$ cat src/rtl/vga_dac_sequencer.sv
// vga_dac_sequencer: VGA raster timing, 4-deep RGB pixel FIFO, blanked DAC codes
// and frame-synchronous DAC bias selection.
module vga_dac_sequencer #(
    parameter int H_ACTIVE    = 640,
    parameter int H_FP        = 16,
    parameter int H_SYNC      = 96,
    parameter int H_BP        = 48,
    parameter int V_ACTIVE    = 480,
    parameter int V_FP        = 10,
    parameter int V_SYNC      = 2,
    parameter int V_BP        = 33,
    parameter int SYNC_ACTIVE = 0,
    parameter int BIAS_RST    = 4
) (
    input  logic       clk,
    input  logic       rst,
    input  logic       en,
    input  logic       pix_valid,
    output logic       pix_ready,
    input  logic [7:0] pix_r,
    input  logic [7:0] pix_g,
    input  logic [7:0] pix_b,
    input  logic       cfg_wr,
    input  logic [2:0] cfg_bias_r,
    input  logic [2:0] cfg_bias_gb,
    input  logic       underflow_clr,
    output logic [7:0] dac_r,
    output logic [7:0] dac_g,
    output logic [7:0] dac_b,
    output logic [2:0] bias_r,
    output logic [2:0] bias_gb,
    output logic       hsync,
    output logic       vsync,
    output logic       frame_start,
    output logic       underflow
);
    localparam int H_TOTAL = H_ACTIVE + H_FP + H_SYNC + H_BP;
    localparam int V_TOTAL = V_ACTIVE + V_FP + V_SYNC + V_BP;
    localparam int HW = $clog2(H_TOTAL);
    localparam int VW = $clog2(V_TOTAL);
    localparam logic SA = 1'(SYNC_ACTIVE);
    localparam logic [2:0] BR = 3'(BIAS_RST);

    logic [HW-1:0] h_cnt;
    logic [VW-1:0] v_cnt;
    logic [23:0]   mem [4];
    logic [23:0]   head;
    logic [1:0]    wr_ptr, rd_ptr;
    logic [2:0]    count;
    logic [2:0]    shadow_r, shadow_gb;
    logic          h_last, v_last, active, hs_on, vs_on, full, empty, push, pop, bias_load;

    always_comb begin
        h_last    = h_cnt == HW'(H_TOTAL - 1);
        v_last    = v_cnt == VW'(V_TOTAL - 1);
        active    = en && h_cnt < HW'(H_ACTIVE) && v_cnt < VW'(V_ACTIVE);
        hs_on     = en && h_cnt >= HW'(H_ACTIVE + H_FP) && h_cnt < HW'(H_ACTIVE + H_FP + H_SYNC);
        vs_on     = en && v_cnt >= VW'(V_ACTIVE + V_FP) && v_cnt < VW'(V_ACTIVE + V_FP + V_SYNC);
        full      = count == 3'd4;
        empty     = count == 3'd0;
        push      = pix_valid && !full;
        pop       = active && !empty;
        bias_load = en && h_cnt == '0 && v_cnt == VW'(V_ACTIVE);
        head      = mem[rd_ptr];
    end

    assign pix_ready = !full;

    always_ff @(posedge clk or posedge rst) begin
        if (rst) begin
            h_cnt <= '0;
            v_cnt <= '0;
        end else if (!en) begin
            h_cnt <= '0;
            v_cnt <= '0;
        end else begin
            h_cnt <= h_last ? '0 : h_cnt + 1'b1;
            if (h_last)
                v_cnt <= v_last ? '0 : v_cnt + 1'b1;
        end
    end

    always_ff @(posedge clk) begin
        if (push)
            mem[wr_ptr] <= {pix_r, pix_g, pix_b};
    end

    always_ff @(posedge clk or posedge rst) begin
        if (rst) begin
            wr_ptr <= '0;
            rd_ptr <= '0;
            count  <= '0;
        end else begin
            wr_ptr <= wr_ptr + {1'b0, push};
            rd_ptr <= rd_ptr + {1'b0, pop};
            count  <= count + {2'b0, push} - {2'b0, pop};
        end
    end

    // Bias is latched from the shadow at the top of vertical blanking; a write
    // landing in that same cycle only reaches the shadow.
    always_ff @(posedge clk or posedge rst) begin
        if (rst) begin
            dac_r       <= '0;
            dac_g       <= '0;
            dac_b       <= '0;
            hsync       <= ~SA;
            vsync       <= ~SA;
            frame_start <= 1'b0;
            underflow   <= 1'b0;
            bias_r      <= BR;
            bias_gb     <= BR;
            shadow_r    <= BR;
            shadow_gb   <= BR;
        end else begin
            dac_r       <= pop ? head[23:16] : 8'd0;
            dac_g       <= pop ? head[15:8]  : 8'd0;
            dac_b       <= pop ? head[7:0]   : 8'd0;
            hsync       <= hs_on ? SA : ~SA;
            vsync       <= vs_on ? SA : ~SA;
            frame_start <= en && h_cnt == '0 && v_cnt == '0;
            underflow   <= (active && empty) || (underflow && !underflow_clr);
            if (bias_load) begin
                bias_r  <= shadow_r;
                bias_gb <= shadow_gb;
            end
            if (cfg_wr) begin
                shadow_r  <= cfg_bias_r;
                shadow_gb <= cfg_bias_gb;
            end
        end
    end
endmodule

$ cat config.mk
export PLATFORM = asap7
export DESIGN_NAME = vga_dac_sequencer
export DESIGN_NICKNAME = d
export VERILOG_FILES = /design/src/rtl/vga_dac_sequencer.sv
export SDC_FILE = /design/constraint.sdc
export NUM_CORES = 1
export LEC_CHECK = 0
export ABC_AREA = 1
export BUFFER_PORTS_ARGS = -buffer_cell BUFx2_ASAP7_75t_R
export CAP_MARGIN = 15
export CORE_MARGIN = 1
export CORE_UTILIZATION = 45
export CORNER = TC
export CTS_CLUSTER_SIZE = 20
export DETAILED_ROUTE_END_ITERATION = 8
export RECOVER_POWER = 25
export SKIP_CTS_REPAIR_TIMING = 1
export SKIP_LAST_GASP = 1
export SYNTH_ARGS = -nofsm -noshare
export SYNTH_HDL_FRONTEND = slang
export SYNTH_SLANG_ARGS = --single-unit
$ cat constraint.sdc
# times in ps, capacitances in fF
create_clock -name clk -period 514 [get_ports clk]
set_clock_uncertainty 10 [all_clocks]
set_input_delay 51.4 -clock clk [delete_from_list [all_inputs] [get_ports clk]]
set_output_delay 51.4 -clock clk [all_outputs]
set_load 5 [all_outputs]
==> results of run 1 <==
## logic make-up (layout without fill, tap and decap cells)
family                   Yosys count  after routing  share of synthesized area (%)
flip-flops                       163            163                           48.9
adder cells (fa/ha/maj)            1              1                          0.187
AO/OA/AOI/OAI                    251            251                           23.5
XOR/XNOR                          12             12                           1.76
AND/OR/NAND/NOR                  203            203                           17.9
other                              1             67                         0.0401
buffers and inverters            118            257                           7.71
## cells in the final DEF (no fill, tap or decap), types with 2 or more instances in the layout
master,Yosys,final
OR3x2,2,2
AND4x1,4,4
INVx3,1,2
TIEHIx1,1,67
INVx2,1,2
OR4x1,6,6
OAI21x1,17,17
INVx1,72,71
AND3x1,13,13
BUFx2,21,150
NAND2x1,74,74
XOR2x2,11,11
BUFx10,0,17
NOR2x2,5,5
INVx5,1,3
CKINVDCx6p67,0,3
DFFASRHQNx1,67,67
DFFHQNx1,96,96
BUFx3,8,2
NAND2x2,5,5
NOR2x1,76,76
CKINVDCx5p33,0,2
NAND3x1,9,9
BUFx24,0,2
AO21x2,40,40
AND2x2,4,4
AOI21x1,52,52
BUFx4f,0,2
OR3x1,2,2
OA21x2,74,74
AO21x1,67,67
## worst min-delay path by stage
stage	cells after the start	to
after floorplan	1	underflow
after global placement	1	bias_r[1]
after detailed placement	1	bias_r[2]
after CTS	2	underflow
after global routing	3	mem[2][7]
final	3	mem[2][7]
## report_power, final
group / switching, uW / internal, uW
Combinational: 356 / 345
Sequential: 103 / 595
Clock: 157 / 205
## sequential cells by signal, summed over array words and instances, names as in the netlist
register / count
bias_gb: 3
hsync: 1
v_cnt: 10
h_cnt: 10
bias_r: 3
shadow_gb: 3
dac_b: 8
dac_g: 8
wr_ptr: 2
shadow_r: 3
count: 3
underflow: 1
mem: 96
frame_start: 1
vsync: 1
rd_ptr: 2
dac_r: 8
## worst max-delay path, cell delays in order, from the launching register on
cell	delay, ps
DFFASRHQNx1	80
AND2x4	32
NAND2x2	13
NAND2x2	20
INVx5	14
NAND2x2	16
NOR2x2	99
NOR2x1	33
AO21x2	32
## metrics by stage
stage / hold WS (ps) / cell area [um^2]
floorplan: 37.1 / 112
global placement: 46.8 / 116
detailed placement: 47.3 / 116
CTS: -34.2 / 123
global route: 0.638 / 128
finish: 4.78 / 128
## area by class of cell
cell class	instances	area (um^2)
flip-flops and latches	163	53.4
fillers	1242	110
tie cells	67	2.93
well taps	114	3.32
repair buffers	150	11.0
inverters	75	3.40
clock inverters	8	1.97
multi-input cells	467	47.3
clock buffers	24	4.83
## routing by layer
layer  GRT usage (%)  routed length (um)
M2              17.1                 765
M3              17.0                1020
M4              2.50                 114
M5              1.89                  48
M6                 0                   0
M7                 0                   1
==> flow_metrics.py, run 1 <==
metrics = {
    "outcome": {
        "status": "finished, violations left",
        "violations": "max-slew violations",
    },
    "cells_and_area": {
        "antenna_cells": 0,
        "post-route-util_pct": 53.7,
        "drive_gt1_share_pct": 34.6,
        "fin_cells": 1068,
        "fin_nets": 978,
        "syn_to_final_growth_pct": 17.4,
    },
    "setup_path": {
        "reg2reg_slack_ps": 140,
        "critical_path.startpoint": "count[1]",
        "crit_fanout": 48,
        "endpoint_kind": "register",
        "crit_end": "mem[3][10]",
        "worst_r2r_startpoint": "count[1]",
        "crit_arrival_ps": 440,
        "startpoint_type": "register",
        "r2r_cells": 8,
        "required_ps": 580,
        "crit_type": "reg -> reg",
        "reg2reg_to": "mem[3][10]",
    },
    "synthesis": {
        "yosys.area.top_type_share_pct": 25.6,
        "synth-seq-area-share_pct": 48.9,
        "ys_ff_latch": 163,
        "netlist-cell-type-count": 35,
        "async_reset_ff_share_pct": 41.1,
        "ys_top_cells_by_area": "DFFHQNx1 26%, DFFASRHQNx1 23%, OA21x2 6.9%, NOR2x1 6.1%, NAND2x1 5.9%",
        "ys_top_cells_by_count": "96 x DFFHQNx1, 76 x NOR2x1, 74 x NAND2x1, 74 x OA21x2, 72 x INVx1",
        "synth.most_common_cell": "DFFHQNx1",
        "synth_top_area_cell": "DFFHQNx1",
        "syn_area_um2": 109,
        "netlist_instances": 749,
        "yosysWarnings": 1,
        "avgSynthCellArea_um2": 0.146,
        "synth_flop_cell": "DFFHQNx1",
    },
    "place": {
        "hpwl_mm": 1.18,
        "place_congestion": 0.540,
        "port_buffers": 70,
        "dpl_worst_slack_ps": 145,
        "post-place-cells": 959,
    },
    "detailed_routing": {
        "avgViaCountPerCell": 6.48,
        "drc": 0,
        "antenna_left": 0,
        "wl_mm": 1.95,
        "num_vias": 6921,
        "drt_iter0_markers": 91,
        "routedWlPerCell_um": 1.83,
        "firstDrtPassIters": 4,
    },
    "timing": {
        "slew_headroom_pct": -23.9,
        "finalCritPeriodShare_pct": 72.8,
        "max_freq_mhz": 2670,
        "finalCriticalPeriod_ps": 374,
        "setup_tns_ps": 0,
        "worst_pin_slew_ps": 396,
        "drv_slew": 43,
        "setup_ws_ps": 140,
        "setup_violations": 0,
        "rsz0062_at_grt": "no",
        "hold_viol_final": 0,
    },
    "clock_tree": {
        "cts_buffers": 17,
        "clk_latency_ps": 85,
        "cts_max_level": 4,
        "clock-sinks": 163,
        "clockBufferDepth": 2,
        "clock-root-buffer": "BUFx4",
        "cts_tree": "built",
        "clkTransAtPathRegs_ps": 17,
    },
    "die": {
        "core_area_um2": 239,
        "fp.dieW_um": 17.6,
        "num_io_pins": 71,
        "chipHeight_um": 17.6,
        "initial_core_util_pct": 45.8,
        "rows": 57,
        "dieArea_um2": 309,
    },
    "hold_path": {
        "hp-start": "pix_b[7]",
        "min_path_type": "in -> reg",
    },
    "global_route": {
        "grt_max_degree": 51,
        "grt-ovfl-total": 0,
        "grt_pass1_wl_mm": 3.15,
        "grt_usage_pct": 7.91,
        "grt_pass1_vias": 6504,
    },
    "power": {
        "ir_drop_mv": 5.25,
        "powerDensity_nw_per_um2": 13700,
        "p_total_uw": 1760,
        "p_leak_uw": 0.0942,
    },
    "flow_run": {
        "drv_cap": 0,
    },
}
(Power assumes the default switching activity.)
==> run 2: changes to the inputs <==
ABC_AREA = 0   (was 1)
PLACE_DENSITY = 0.67   (was unset)
clock period = 300 ps   (was 514 ps; I/O delays follow)
==> run 2 against run 1 <==
Against the previous run:
- the run ends with negative setup slack unresolved
- synthesized cell count increased by 6.9%
- register-to-register slack got worse by 150 ps
- global-route usage increased by 0.18 points
- critical path type unchanged
- critical endpoint is now count[2]
- setup slack got worse by 150 ps
- area after synthesis about the same
- highest routed layer is now M5
- clock power increased by 75%
==> flow_metrics.py, run 2 <==
metrics = {
    "flow_run": {
        "drv_cap": 0,
    },
    "detailed_routing": {
        "m3WireLength_mm": 1.03,
        "antenna_left": 0,
        "top_layer_used": "M5",
        "routedWlPerCell_um": 1.78,
        "drt_iter0_markers": 171,
        "num_vias": 7835,
        "wl_mm": 2.10,
        "drt-m2-wl_um": 849,
        "drc": 0,
        "firstDrtPassIters": 4,
        "avgViaCountPerCell": 6.65,
        "wl_m4_um": 172,
    },
    "setup_path": {
        "critPathMaxStageDelay_ps": 62,
        "worst_r2r_startpoint": "v_cnt[8]",
        "reg2reg_to": "count[2]",
        "startpoint_type": "register",
        "reg2reg_slack_ps": -9,
        "endpoint_kind": "register",
        "path_cells": "OR4x2 > AND5x2 > XNOR2x2 > NOR2x1 > FAx1 > XNOR2x2 > XNOR2x2",
        "r2r_cells": 7,
        "crit_fanout": 2,
        "path_common_cell": "XNOR2x2",
        "required_ps": 354,
        "crit_arrival_ps": 363,
        "slowest_stage": "DFFASRHQNx1",
        "crit_type": "reg -> reg",
    },
    "timing": {
        "hold_viol_final": 0,
        "max_freq_mhz": 3230,
        "rsz0062_at_grt": "yes",
        "hold_ws_ps": 4.20,
        "worst_pin_slew_ps": 222,
        "setup_tns_ps": -11.6,
        "drv_slew": 0,
        "setup_ws_ps": -9.20,
        "slew_headroom_pct": 30.6,
        "finalCriticalPeriod_ps": 309,
        "setup_violations": 2,
        "finalCritPeriodShare_pct": 103,
    },
    "clock_tree": {
        "clkTransAtPathRegs_ps": 18,
        "clk_latency_ps": 86,
        "cts_buffers": 17,
        "cts_tree": "built",
        "clock-sinks": 163,
        "clock-root-buffer": "BUFx4",
        "clockBufferDepth": 2,
        "cts_max_level": 4,
    },
    "synthesis": {
        "ys_top_cells_by_area": "DFFHQNx1 26%, DFFASRHQNx1 23%, AO21x1 8.1%, AND3x1 6.5%, OA211x2 5.3%",
        "synth.most_common_cell": "INVx1",
        "yosysWarnings": 1,
        "avgSynthCellArea_um2": 0.136,
        "synth_flop_cell": "DFFHQNx1",
        "netlist_instances": 801,
        "synth-seq-area-share_pct": 48.9,
        "async_reset_ff_share_pct": 41.1,
        "yosys.area.top_type_share_pct": 25.6,
        "syn_area_um2": 109,
        "synth_top_area_cell": "DFFHQNx1",
        "ys_ff_latch": 163,
        "netlist-cell-type-count": 32,
        "ys_top_cells_by_count": "122 x INVx1, 101 x AO21x1, 96 x DFFHQNx1",
    },
    "cells_and_area": {
        "fin_nets": 1088,
        "layout_common_cells": "172 x BUFx2, 120 x INVx1, 101 x AO21x1",
        "top_register": "mem",
        "stdcell_area_um2": 135,
        "seq_area_um2": 53.4,
        "multiInputGateArea_um2": 45.4,
        "largest_registers": "mem: 96 flops, h_cnt: 10 flops, v_cnt: 10 flops",
        "fillers": 1243,
        "antenna_cells": 0,
        "post-route-util_pct": 56.4,
        "largest_register_ff_count": 96,
        "final_common_cell": "BUFx2",
        "drive_gt1_share_pct": 35.9,
        "syn_to_final_growth_pct": 23.5,
    },
    "outcome": {
        "violations": "negative setup slack",
        "status": "finished, violations left",
    },
    "place": {
        "place_congestion": 0.547,
        "hpwl_mm": 1.29,
        "port_buffers": 70,
        "placed_area_um2": 120,
    },
    "hold_path": {
        "holdPathStages": 4,
        "min_to": "h_cnt[3]",
        "min_path_type": "in -> reg",
        "hp-start": "en",
    },
    "global_route": {
        "grt_usage_pct": 8.09,
        "grt_pass1_vias": 6513,
        "grt-ovfl-total": 0,
        "grt_pass1_wl_mm": 3.19,
        "grt_max_degree": 52,
    },
    "power": {
        "swShare_pct": 35.1,
        "seq_power_share_pct": 37.2,
        "p_leak_uw": 0.108,
        "ir_drop_mv": 7.46,
        "p_int_uw": 1980,
        "powerDensity_nw_per_um2": 22600,
        "pwr-share-comb_pct": 42.1,
        "p_clk_share_pct": 20.7,
        "p_switching_uw": 1070,
    },
    "die": {
        "fp.dieW_um": 17.6,
        "initial_core_util_pct": 45.7,
        "num_io_pins": 71,
        "dieArea_um2": 309,
        "rows": 57,
        "chipHeight_um": 17.6,
        "core_area_um2": 239,
    },
}
run 2: how the worst max path moves through the flow:
stage,start,cells past startpoint,end
detailed placement,v_cnt[6],7,count[2]
floorplan,v_cnt[5],7,count[2]
global route,v_cnt[8],7,count[2]
finish,v_cnt[8],7,count[2]
CTS,count[0],5,pix_ready
global placement,v_cnt[6],7,count[2]
run 2: layout make-up:
type                    count  area share (%)
clock buffers              21            3.45
clock inverters            11            1.53
inverters                 122            3.98
multi-input cells         453            33.7
flip-flops and latches    163            39.6
well taps                 114            2.46
tie cells                  67            2.17
repair buffers            227            13.2
run 2: metal layers:
layer  track usage [%]  up-vias
M1                   -     3094
M2                19.3     4309
M3                15.9      383
M4                2.48       49
M5                2.01        0
M6                   0        0
M7                   0        -
run 2: kinds of logic after synthesis:
logic type | share of synthesized area (%)
other | 0.0400
DFF | 48.9
buffers and inverters | 9.70
adders and majority gates | 0.187
AOI/OAI and AO/OA | 21.4
and+or+nand+nor | 17.6
xor gates and xnor gates | 2.20
run 2: power groups by stage:
stage / clock (uW) / sequential, uW / combinational [uW]
floorplan: 0 / 1150 / 1040
global placement: 0 / 1150 / 1210
detailed placement: 0 / 1160 / 1220
CTS: 637 / 1140 / 1220
global route: 656 / 1150 / 1350
finish: 631 / 1130 / 1280
run 2: metrics by stage:
| step | setup slack [ps] | total power (uW) | std cells |
|---|---|---|---|
| 3_5_place_dp | -3.16 | 2370 | 1040 |
| 4_1_cts | -10.3 | 3000 | 1072 |
| 5_1_grt | -15.7 | 3150 | 1178 |
| 2_1_floorplan | -44.1 | 2190 | 867 |
| 6_report | -9.20 | 3050 | 1178 |
| 3_3_place_gp | 0.549 | 2370 | 1040 |
run 2: critical path: cells and delay by family, from the launching register on:
| family | cells | cell delay [ps] |
|---|---|---|
| adder cells (fa/ha/maj) | 1 | 25 |
| XOR/XNOR | 3 | 101 |
| AND/OR/NAND/NOR | 3 | 91 |
| flip-flops | 1 | 62 |
